### src/rtl/mp_add_sequencer.sv
// Multi-word adder sequencer: streams operand chunks (LS first) through an external
// combinational WIDTH-bit adder, chaining the carry between chunks via a register.
module mp_add_sequencer #(
    parameter int WIDTH = 8,
    parameter int WORDS = 4,
    localparam int IW = $clog2(WORDS)
) (
    input  logic             clk,
    input  logic             rst,
    input  logic             in_valid,
    output logic             in_ready,
    input  logic [WIDTH-1:0] in_a,
    input  logic [WIDTH-1:0] in_b,
    input  logic             in_cin,
    input  logic             in_first,
    input  logic             in_last,
    output logic [WIDTH-1:0] add_a,
    output logic [WIDTH-1:0] add_b,
    output logic             add_cin,
    input  logic [WIDTH-1:0] add_sum,
    input  logic             add_cout,
    output logic             out_valid,
    input  logic             out_ready,
    output logic [WIDTH-1:0] out_sum,
    output logic             out_cout,
    output logic             out_last,
    output logic [IW-1:0]    out_idx,
    output logic             out_err
);

    typedef enum logic {IDLE, BUSY} state_e;

    localparam logic [IW-1:0] LastCount = IW'(WORDS - 1);

    state_e          state_q, state_d;
    logic [IW-1:0]   count_q, count_d;

    logic             s1Valid_q;
    logic [WIDTH-1:0] s1A_q, s1B_q;
    logic             s1Cin_q, s1First_q, s1Last_q, s1Err_q;
    logic [IW-1:0]    s1Idx_q;

    logic             s2Valid_q;
    logic [WIDTH-1:0] s2Sum_q;
    logic             s2Cout_q, s2Last_q, s2Err_q;
    logic [IW-1:0]    s2Idx_q;

    logic             carry_q;

    logic          adv1, adv2, accept;
    logic [IW-1:0] chunkIdx;
    logic          chunkFirst, chunkLast, chunkErr;

    assign adv2     = !s2Valid_q || out_ready;
    assign adv1     = !s1Valid_q || adv2;
    assign in_ready = adv1;
    assign accept   = in_valid && adv1;

    // Chunk tagging: decides index, first/last and error for each accepted chunk.
    always_comb begin
        state_d    = state_q;
        count_d    = count_q;
        chunkIdx   = '0;
        chunkFirst = 1'b1;
        chunkLast  = in_last;
        chunkErr   = 1'b0;
        if (accept) begin
            unique case (state_q)
                IDLE: begin
                    chunkErr = !in_first;
                    state_d  = in_last ? IDLE : BUSY;
                    count_d  = in_last ? '0 : IW'(1);
                end
                BUSY: begin
                    if (in_first) begin
                        chunkErr = 1'b1;
                        state_d  = in_last ? IDLE : BUSY;
                        count_d  = in_last ? '0 : IW'(1);
                    end else if (in_last || count_q == LastCount) begin
                        chunkIdx   = count_q;
                        chunkFirst = 1'b0;
                        chunkLast  = 1'b1;
                        chunkErr   = !in_last;
                        state_d    = IDLE;
                        count_d    = '0;
                    end else begin
                        chunkIdx   = count_q;
                        chunkFirst = 1'b0;
                        chunkLast  = 1'b0;
                        count_d    = count_q + IW'(1);
                    end
                end
            endcase
        end
    end

    always_ff @(posedge clk or posedge rst) begin
        if (rst) begin
            state_q <= IDLE;
            count_q <= '0;
        end else begin
            state_q <= state_d;
            count_q <= count_d;
        end
    end

    // The adder only ever sees the S1 operands; an empty S1 presents zeros.
    assign add_a   = s1Valid_q ? s1A_q : '0;
    assign add_b   = s1Valid_q ? s1B_q : '0;
    assign add_cin = s1Valid_q && (s1First_q ? s1Cin_q : carry_q);

    always_ff @(posedge clk or posedge rst) begin
        if (rst) begin
            s1Valid_q <= 1'b0;
            s1A_q     <= '0;
            s1B_q     <= '0;
            s1Cin_q   <= 1'b0;
            s1First_q <= 1'b0;
            s1Last_q  <= 1'b0;
            s1Idx_q   <= '0;
            s1Err_q   <= 1'b0;
            s2Valid_q <= 1'b0;
            s2Sum_q   <= '0;
            s2Cout_q  <= 1'b0;
            s2Last_q  <= 1'b0;
            s2Idx_q   <= '0;
            s2Err_q   <= 1'b0;
            carry_q   <= 1'b0;
        end else begin
            if (adv2) begin
                s2Valid_q <= s1Valid_q;
                if (s1Valid_q) begin
                    s2Sum_q  <= add_sum;
                    s2Cout_q <= s1Last_q && add_cout;
                    s2Last_q <= s1Last_q;
                    s2Idx_q  <= s1Idx_q;
                    s2Err_q  <= s1Err_q;
                    carry_q  <= add_cout;
                end
            end
            if (adv1) begin
                s1Valid_q <= accept;
                if (accept) begin
                    s1A_q     <= in_a;
                    s1B_q     <= in_b;
                    s1Cin_q   <= in_cin;
                    s1First_q <= chunkFirst;
                    s1Last_q  <= chunkLast;
                    s1Idx_q   <= chunkIdx;
                    s1Err_q   <= chunkErr;
                end
            end
        end
    end

    assign out_valid = s2Valid_q;
    assign out_sum   = s2Sum_q;
    assign out_cout  = s2Cout_q;
    assign out_last  = s2Last_q;
    assign out_idx   = s2Idx_q;
    assign out_err   = s2Err_q;

endmodule

### config.mk
export PLATFORM = asap7
export DESIGN_NAME = mp_add_sequencer
export DESIGN_NICKNAME = d
export VERILOG_FILES = /design/src/rtl/mp_add_sequencer.sv
export SDC_FILE = /design/constraint.sdc
export NUM_CORES = 1
export LEC_CHECK = 0
export ABC_AREA = 1
export BUFFER_PORTS_ARGS = -buffer_cell BUFx2_ASAP7_75t_R
export CORE_ASPECT_RATIO = 2
export CORE_MARGIN = 2.5
export CORE_UTILIZATION = 49
export CORNER = BC
export DETAILED_ROUTE_END_ITERATION = 6
export GPL_ROUTABILITY_DRIVEN = 0
export PLACE_DENSITY_LB_ADDON = 0.05
export SYNTH_ARGS = -nofsm -noshare
export SYNTH_HDL_FRONTEND = slang
export SYNTH_SLANG_ARGS = --single-unit
### constraint.sdc
# times in ps, capacitances in fF
create_clock -name clk -period 190 [get_ports clk]
set_input_delay 38 -clock clk [delete_from_list [all_inputs] [get_ports clk]]
set_output_delay 38 -clock clk [all_outputs]
set_load 0.5 [all_outputs]
==> results of run 1 <==
==> kinds of logic (layout without fill, tap and decap cells) <==
kind of cell           Yosys count  count (layout)  synth area share, %
AO/OA/AOI/OAI                   52              52                20.30
AND/OR/NAND/NOR                 63              63                19.55
flip-flops                      41              41                53.30
buffers and inverters           35             110                6.700
other                            1              41               0.1500
==> area by class of cell <==
type	count	area, sq um
Timing Repair Buffer	75	6.007
Tap cell	78	2.274
Clock buffer	7	0.6124
Multi-Input combinational cell	115	11.62
Clock inverter	1	0.07290
Tie cell	41	1.793
Inverter	27	1.225
Sequential cell	41	15.54
Fill cell	344	17.71
==> power by group through the flow <==
stage	Combinational [uW]	Clock [uW]	Sequential (uW)
after floorplan	135	0	363
after global placement	204	0	367
after detailed placement	205	0	368
after CTS	213	176	358
after global routing	230	185	362
final	213	172	358
==> per-stage QoR <==
| stage | worst slack (ps) | instance area [sq um] | total power, uW | hold WS [ps] |
|---|---|---|---|---|
| after detailed placement | 21.36 | 37.66 | 573.6 | 38.07 |
| after floorplan | 26.99 | 30.91 | 498.5 | 33.66 |
| final | 4.955 | 39.15 | 742.8 | 7.280 |
| after global routing | -1.704 | 39.15 | 776.7 | 5.055 |
| after global placement | 24.61 | 37.66 | 571.7 | 37.81 |
| after CTS | 0.6314 | 38.86 | 747.8 | 6.455 |
==> state kept, by name, indices dropped and copies added (netlist names) <==
register	flops
out_idx	2
out_cout	1
s1Cin_q	1
s1Err_q	1
s1First_q	1
out_err	1
out_last	1
out_valid	1
out_sum	8
s1Valid_q	1
s1Last_q	1
s1A_q	8
state_q	1
s1B_q	8
count_q	2
s1Idx_q	2
carry_q	1
==> cell usage after synthesis, drive strengths merged <==
cell,n
OA21,4
INV,27
OA211,1
AO21,3
NOR2,23
AOI21,3
NOR3,1
DFFASRHQN,41
BUF,8
OAI21,41
TIEHI,1
NAND2,39
==> repair_timing <==
item                       CTS  global route
pin swaps                    1             1
hold buffers                 0             0
setup endpoints to repair   18            14
gates resized for setup      4            10
gates cloned                 1             0
setup buffers                4             1
==> worst min-delay path by stage <==
stage / from / end / slack [ps]
final: out_ready / out_valid / 7
after CTS: out_ready / out_valid / 6
after global placement: out_sum[4] / out_sum[4] / 38
after detailed placement: out_sum[1] / out_sum[1] / 38
after floorplan: out_ready / out_valid / 34
after global routing: out_ready / out_valid / 5
==> layer usage <==
metal | wire [microns] | vias to the layer above
M7 | 0 | -
M6 | 0 | 0
M3 | 288 | 91
M2 | 172 | 1053
M1 | - | 780
M5 | 52 | 0
M4 | 80 | 34
==> worst reg2reg max path: cells and delay by family (launching register included) <==
kind | cells | stage delay [ps]
AO/OA/AOI/OAI | 1 | 7
AND/OR/NAND/NOR | 3 | 64
flip-flops | 1 | 61
buffers and inverters | 1 | 27
==> impl_results.md, run 1 <==
- Status: finished, final reports clean
- Top delay family on crit path: flip-flops
- Crit path from: s1Valid_q
- Leak: 0.01647 uW
- Worst vdd ir: just under 10000 uV
- Yosys warnings: 1
- Max clock buf depth: 2
- CP max FO: 2
- Setup Skew: approximately 4.0 ps
- Core area: roughly 57 sq um
- RR Startpoint: out_valid
- Clk pwr share: a little under a quarter
- # nets final: between 300 and 400
- Cell depth of the worst hold path: 2
- Worst-Margin Slew: 104.6 ps
- Initial DRT Pass Iterations: 3
- Setup TNS: 0 ps
- Worst Reg-to-Reg Cells: 5
- Yosys top cell area share: between 50% and 60%
- Worst reg2reg path endpoint: out_sum[7]
- Most frequent cells in the layout: BUFx2 (64), OAI21x1 (41), DFFASRHQNx1 (41), TIEHIx1 (41), NAND2x1 (39)
- Mapped Area: about 29 sq um
- Switching Fraction: between 30% and 40%
- GRT Resource Usage Total: approximately 4.6%
- Area Overhead vs Synth: 34.25%
- M4 global-route usage: under 10%
- Critical Path Start Type: flop
- Switching Power: 255.0 uW
- Sequential fraction of design power: around half
- P_int: a little under 500 uW
- R2R Setup Slk: a little under 20 ps
- Initial core utilization: between 50% and 60%
- Final antenna-violating net count: 0
- Layer with the highest usage: M3
- Site Rows: 39
- Root buf cell: BUFx2
- Crit-path max cell delay: between 40 and 50 ps
- I/O Buffers: 63
- Inserted Clock Buffers: 5
- Synth area leaders: DFFASRHQNx1 (53%), OAI21x1 (16%), NAND2x1 (12%), NOR2x1 (6.3%), INVx1 (3.9%)
- Die span in y: between 15 and 20 microns
- Max Slew Vio Count: 0
- Worst Setup EP: add_cin
- Synthesized flop and latch total: 41
- Sink Count: between 40 and 50
- Clock Latency Late Sink: 40 ps
- Commonest non-fill, non-tap cell in the layout: BUFx2
- Pwr Density: 18980 nW/um^2
- CP bufs+invs: 3
- Stages on worst setup path: 4
- Die ar.: approximately 170 sq um
- Routed WL: ~600 microns
- Post-DP HPWL: approximately 500 microns
- Share of post-route cells with drive strength above 1: between 20% and 30%
- Mean number of vias per cell: 5.086
- Routed vias: 1958
- CP Class: flop to primary output
- Final core utilization: slightly below 70%
- Synthesized area per cell: about 0.15 sq um
- Final period utilization: a little under 100%
- Comb power frac: between 20% and 30%
- First-pass GRT wire length: just under 1000 microns
- Mapped Cells: ~190
- Cell mode on critical path: BUFx3
- Count of different cell masters after synthesis: 16
- Total grt overflow: 0
- Hold WC Path Type: primary input to flop
- Initial drt markers: 21
- Final setup vio count: 0
- Post-Layout Cell Count: between 300 and 400
- Routed wire per std cell: about 1.5 microns
- Placed insts: roughly 370
- M2 Usage GRT: under 10%
- Min Tclk post-route: between 150 and 200 ps
- Slowest cell on crit path: DFFASRHQNx1
- IO Pins: 64
- Worst path arrival time: around 150 ps
- Largest net degree at the start of global routing: 42
- Clock transition at path regs: around 27 ps
- Number of remaining DRC errors: 0
- CTS H-tree depth: 2
- Antenna cells: 0
- Width of the die: between 10 and 15 microns
- Via count of the first global-routing pass: between 1500 and 2000
- CTS tree: done
- Sequential fraction of the synthesis area: around 53%
- Unrepaired setup endpoints after global routing: yes
- Critical path required time: ~150 ps
- Final Hold Fails: 0
- Crit end category: primary output
- Synth area leader: DFFASRHQNx1
- Crit path cell chain: BUFx3 -> INVx3 -> OA211x2 -> BUFx3
- GR Util M3: 8.913%
- Rel. slew slack: between 60% and 70%
- Max Cap Violations: 0
- Max Fclk: approximately 5.4 GHz
(Power assumes the default switching activity.)
==> inputs of run 2 (changes only) <==
--- a/config.mk
+++ b/config.mk
@@ -7,9 +7,10 @@
 export LEC_CHECK = 0
 export ABC_AREA = 1
 export BUFFER_PORTS_ARGS = -buffer_cell BUFx2_ASAP7_75t_R
+export CAP_MARGIN = 20
 export CORE_ASPECT_RATIO = 2
 export CORE_MARGIN = 2.5
-export CORE_UTILIZATION = 49
+export CORE_UTILIZATION = 53
 export CORNER = BC
 export DETAILED_ROUTE_END_ITERATION = 6
 export GPL_ROUTABILITY_DRIVEN = 0
==> impl_results.md, run 2 (synthesis results as in run 1) <==
- Initial drt markers: 27 (was 21)
- Critical path required time: 152 ps (about the same)
- Hold Slack: 7.977 ps (was 7.280 ps)
- Most frequent cells in the layout: BUFx2 (60), OAI21x1 (41), DFFASRHQNx1 (41), TIEHIx1 (41), NAND2x1 (39) (was BUFx2 (64), OAI21x1 (41), DFFASRHQNx1 (41), TIEHIx1 (41), NAND2x1 (39))
- IO Pins: 64 (unchanged)
- CP max FO: 5 (was 2)
- Routed wire per std cell: 1.620 microns (was 1.540 microns)
- Final core utilization: 75.36% (was 68.85%)
- CTS H-tree depth: 2 (unchanged)
- Worst-Margin Slew: 97.33 ps (was 104.6 ps)
- Uppermost layer routed: M5 (unchanged)
- Setup TNS: -1.688 ps (was 0 ps)
- DR WL M4: 72 microns (was 80 microns)
- Antenna cells: 0 (unchanged)
- Commonest non-fill, non-tap cell in the layout: BUFx2 (unchanged)
- Setup Skew: 3.698 ps (was 3.970 ps)
- Final Hold Fails: 0 (unchanged)
- Cell depth of the worst hold path: 2 (unchanged)
- Worst Hold Launch: out_ready (unchanged)
- I/O Buffers: 63 (unchanged)
- Core area: 53.19 sq um (was 56.86 sq um)
- Via count of the first global-routing pass: 1955 (was 1986)
- Final period utilization: 100.3% (was 97.39%)
- Final setup vio count: 3 (was 0)
- Critical Path Start Type: flop (unchanged)
- Setup WS pre-CTS: 27.34 ps (was 21.36 ps)
- Total grt overflow: 0 (unchanged)
- Sink Count: 41 (unchanged)
- Violated checks: negative setup slack
- Final antenna-violating net count: 0 (unchanged)
- # nets final: 337 (was 338)
- Max Cap Violations: 0 (unchanged)
- Min Tclk post-route: 190.6 ps (was 185.0 ps)
- Worst Reg-to-Reg Cells: 5 (unchanged)
- Sink of the worst hold path: out_valid (unchanged)
- Rel. slew slack: 69.58% (was 67.31%)
- Root buf cell: BUFx2 (unchanged)
- First-pass GRT wire length: 975 microns (was 966 microns)
- Hold WC Path Type: primary input to flop (unchanged)
- GRT Resource Usage Total: 4.883% (was 4.559%)
- Leak: 0.01743 uW (was 0.01647 uW)
- Die span in y: 15.49 microns (was 15.91 microns)
- Clock transition at path regs: 27 ps (about the same)
- Max clock buf depth: 2 (unchanged)
- Inserted Clock Buffers: 5 (unchanged)
- Max Fclk: 5.245 GHz (was 5.404 GHz)
- Status: finished, violations left (was finished, final reports clean)
- Area Overhead vs Synth: 37.45% (was 34.25%)
- Number of remaining DRC errors: 0 (unchanged)
- Largest net degree at the start of global routing: 42 (unchanged)
- CTS tree: done (unchanged)
- Fillers: 303 (was 344)
- Width of the die: 10.24 microns (was 10.45 microns)
- Area after DPL: 37.81 sq um (was 37.66 sq um)
- R2R Setup Slk: 24 ps (was 20 ps)
- Worst reg2reg path endpoint: out_err (was out_sum[7])
- Routed WL: 619 microns (was 593 microns)
- Die ar.: 158.7 sq um (was 166.3 sq um)
- Final Cell Area: 40.08 sq um (was 39.15 sq um)
- Max Slew Vio Count: 0 (unchanged)
- Routed vias: 2005 (was 1958)
- Unrepaired setup endpoints after global routing: yes (unchanged)
- Crit end category: primary output (unchanged)
- Pwr Density: 20090 nW/um^2 (was 18980 nW/um^2)
- Initial DRT Pass Iterations: 4 (was 3)
- Worst path arrival time: 153 ps (was 147 ps)
- Mean number of vias per cell: 5.249 (was 5.086)
- M2 Wirelength: 188 microns (was 172 microns)
- RR Startpoint: s1Valid_q (was out_valid)
- Post-DP HPWL: 504.3 microns (was 500.3 microns)
- Clock Latency Late Sink: 40 ps (about the same)
- Initial core utilization: 54.82% (was 51.28%)
- Worst vdd ir: 11200 uV (was 9845 uV)
- Share of post-route cells with drive strength above 1: 31.70% (was 29.97%)
- CP Class: flop to primary output (unchanged)
- Setup WS post-layout: -0.6441 ps (was 4.955 ps)
- DR WL M3: 304 microns (was 288 microns)
- Site Rows: 38 (was 39)
==> run 2: final cells by class <==
class / count / area [sq um] / share of cell area (%)
Clock buffer: 8 / 0.9477 / 2.364
Tap cell: 76 / 2.216 / 5.529
Multi-Input combinational cell: 115 / 12.04 / 30.05
Inverter: 27 / 1.210 / 3.019
Sequential cell: 41 / 15.54 / 38.78
Timing Repair Buffer: 74 / 6.328 / 15.79
Tie cell: 41 / 1.793 / 4.474
==> run 2: what timing repair did <==
item	in CTS	in global routing
endpoints found under the setup margin	1	16
hold buffers	0	0
gates resized for setup	10	8
pin swaps	1	0
setup buffers	3	0
cloned	1	0
==> run 2: stage by stage <==
step	std cells	total power [uW]
finish	382	805.1
global placement	370	573.4
global route	382	837.0
CTS	382	805.4
floorplan	232	498.5
detailed placement	370	576.0
==> run 2: worst max-delay path by stage <==
stage / from / to / slack [ps]
global placement: out_ready / s1B_q[0] / 28
global route: s1Valid_q / add_a[3] / -9
CTS: s1Valid_q / add_a[1] / -2
floorplan: out_valid / s1First_q / 27
finish: s1Valid_q / add_a[2] / -0.6
detailed placement: out_ready / s1B_q[3] / 27
==> run 2: metal layers <==
metal / vias up / GRT usage [%]
M1: 777 / -
M2: 1090 / 8.289
M3: 97 / 9.624
M4: 41 / 3.090
M5: 0 / 2.994
M6: 0 / 0
M7: - / 0
==> run 2: where the power goes <==
| group | switching, uW | internal [uW] |
|---|---|---|
| combinational | 117 | 108 |
| sequential | 41.8 | 318 |
| clock | 103 | 118 |
==> run 2: worst max-delay path: stages (launching register included) <==
cell and delay [ps]:
DFFASRHQNx1 52, BUFx10 24, BUFx12f 15, NOR2x1 7
BUFx3 13
==> inputs of run 3 (changes only) <==
==> constraint.sdc (replaced) <==
# times in ps, capacitances in fF
create_clock -name clk -period 190 [get_ports clk]
set_input_delay 19 -clock clk [delete_from_list [all_inputs] [get_ports clk]]
set_output_delay 19 -clock clk [all_outputs]
set_load 0.5 [all_outputs]
==> impl_results.md, run 3 (synthesis results as in run 1) <==
- Uppermost layer routed: M5 (unchanged)
- Commonest non-fill, non-tap cell in the layout: BUFx2 (unchanged)
- Area Overhead vs Synth: 39.95% (was 37.45%)
- Violated checks: negative hold slack (was negative setup slack)
- Status: finished, violations left (unchanged)
- Antenna cells: 0 (unchanged)
- Die ar.: 158.7 sq um (unchanged)
- Post CTS Setup Buffer Count: 0 (was 3)
- DR WL M3: 320 microns (was 304 microns)
- GRT Resource Usage Total: 4.982% (was 4.883%)
- Slowest cell on crit path: DFFASRHQNx1 (unchanged)
- Mean number of vias per cell: 5.156 (was 5.249)
- CP Class: flop to primary output (unchanged)
- Largest net degree at the start of global routing: 42 (unchanged)
- Setup Skew: 3.102 ps (was 3.698 ps)
- Worst vdd ir: 8990 uV (was 11200 uV)
- Max Cap Violations: 0 (unchanged)
- Max clock buf depth: 2 (unchanged)
- Site Rows: 38 (unchanged)
- Worst path arrival time: 160 ps (was 153 ps)
- CTS H-tree depth: 2 (unchanged)
- Final Hold Fails: 1 (was 0)
- M2 Wirelength: 192 microns (was 188 microns)
- Core area: 53.19 sq um (unchanged)
- Crit path cell chain: BUFx6f -> NOR3x2 -> INVx1 -> BUFx2 (was BUFx10 -> BUFx12f -> NOR2x1 -> BUFx3)
- Post-Layout Cell Count: 409 (was 382)
- Fillers: 310 (was 303)
- Initial drt markers: 19 (was 27)
- Clock transition at path regs: 24 ps (was 27 ps)
- Final setup vio count: 0 (was 3)
- Final period utilization: 94.09% (was 100.3%)
- Pwr Density: 18170 nW/um^2 (was 20090 nW/um^2)
- Routed vias: 2109 (was 2005)
- I/O Buffers: 63 (unchanged)
- Placed insts: 369 (was 370)
- Hold WC Path Type: primary input to asynchronous set/reset pin (was primary input to flop)
- Setup TNS: 0 ps (was -1.688 ps)
- Power Total: 741.3 uW (was 805.1 uW)
- Sink Count: 41 (unchanged)
- CP max FO: 12 (was 5)
- Unrepaired setup endpoints after global routing: no (was yes)
- Crit end category: primary output (unchanged)
- First-pass GRT wire length: 1010 microns (was 975 microns)
- Hold Slack: -0.2715 ps (was 7.977 ps)
- Share of post-route cells with drive strength above 1: 35.44% (was 31.70%)
- Final core utilization: 76.73% (was 75.36%)
- Worst-Margin Slew: 106.2 ps (was 97.33 ps)
- Rel. slew slack: 66.80% (was 69.58%)
- Initial core utilization: 54.82% (unchanged)
- # nets final: 365 (was 337)
- Via count of the first global-routing pass: 2049 (was 1955)
- Total grt overflow: 0 (unchanged)
- CP bufs+invs: 3 (unchanged)
- Critical Path Start Type: flop (unchanged)
- Routed WL: 629 microns (was 619 microns)
- Initial DRT Pass Iterations: 4 (unchanged)
- Max Fclk: 5.594 GHz (was 5.245 GHz)
- CTS tree: done (unchanged)
- Critical path required time: 171 ps (was 152 ps)
- Most frequent cells in the layout: BUFx2 (102), OAI21x1 (41), DFFASRHQNx1 (41), TIEHIx1 (41), NAND2x1 (39) (was BUFx2 (60), OAI21x1 (41), DFFASRHQNx1 (41), TIEHIx1 (41), NAND2x1 (39))
- Stages on worst setup path: 4 (unchanged)
- Leak: 0.01725 uW (was 0.01743 uW)
- Number of remaining DRC errors: 0 (unchanged)
- Width of the die: 10.24 microns (unchanged)
- Inserted Clock Buffers: 5 (unchanged)
- Clock Latency Late Sink: 39 ps (was 40 ps)
- Worst Reg-to-Reg Cells: 5 (unchanged)
- Post-DP HPWL: 506.3 microns (was 504.3 microns)
- Final antenna-violating net count: 0 (unchanged)
- Min Tclk post-route: 178.8 ps (was 190.6 ps)
- Max Slew Vio Count: 0 (unchanged)
- IO Pins: 64 (unchanged)
- Top delay family on crit path: flip-flops (was buffers and inverters)
- Root buf cell: BUFx2 (unchanged)
- DR WL M4: 73 microns (was 72 microns)
- Crit-path max cell delay: 51 ps (was 52 ps)
- Die span in y: 15.49 microns (unchanged)
- Routed wire per std cell: 1.538 microns (was 1.620 microns)
[run 3: final cells by class]
type,count,area (sq um),area share (%)
clock buffers,7,0.6124,1.501
inverters,27,1.196,2.930
multi-input cells,115,11.75,28.80
flip-flops and latches,41,15.54,38.09
well taps,76,2.216,5.431
tie cells,41,1.793,4.394
repair buffers,102,7.698,18.86
[run 3: worst register-to-register path: stages (launching register included)]
cell and delay, ps:
DFFASRHQNx1 65, NOR2x2 24, AOI21x1 16, BUFx6f 29, NAND2x1 21, OAI21x1 7
[run 3: power breakdown]
group	switching, uW	internal (uW)	total [uW]	leakage (uW)
Sequential	41.0	318	359	0.00472
Clock	96.4	65.9	162	0.000413
Combinational	115	105	220	0.0121
[run 3: metrics by stage]
step	area (sq um)	hold slack (ps)	worst slack [ps]
floorplan	30.91	14.66	26.99
global placement	37.66	31.92	29.69
detailed placement	37.66	32.74	26.43
CTS	40.46	0.7379	2.928
global route	40.81	0.3135	3.737
finish	40.81	-0.2715	11.22
[run 3: worst paths after layout]
check                      startpoint         end  slack [ps]
setup / recovery            s1Valid_q    in_ready          11
hold / removal                    rst  out_sum[4]        -0.3
setup reg to reg            out_valid    s1A_q[6]          15
hold reg to reg            out_sum[0]  out_sum[0]          38
max in group asynchronous         rst    out_cout         157
min in group clk              in_b[5]    s1B_q[5]           3
[run 3: layer usage]
metal  GRT usage [%]  vias to the layer above
M5             2.598                        0
M6                 0                        0
M7                 0                        -
M4             3.037                       41
M2             8.722                     1125
M3             10.03                      111
M1                 -                      832
[run 3: what timing repair did]
item,in CTS,in global routing
endpoints found under the hold margin,31,3
hold buffers,30,3
setup endpoints to repair,0,1
gates resized for setup,0,1
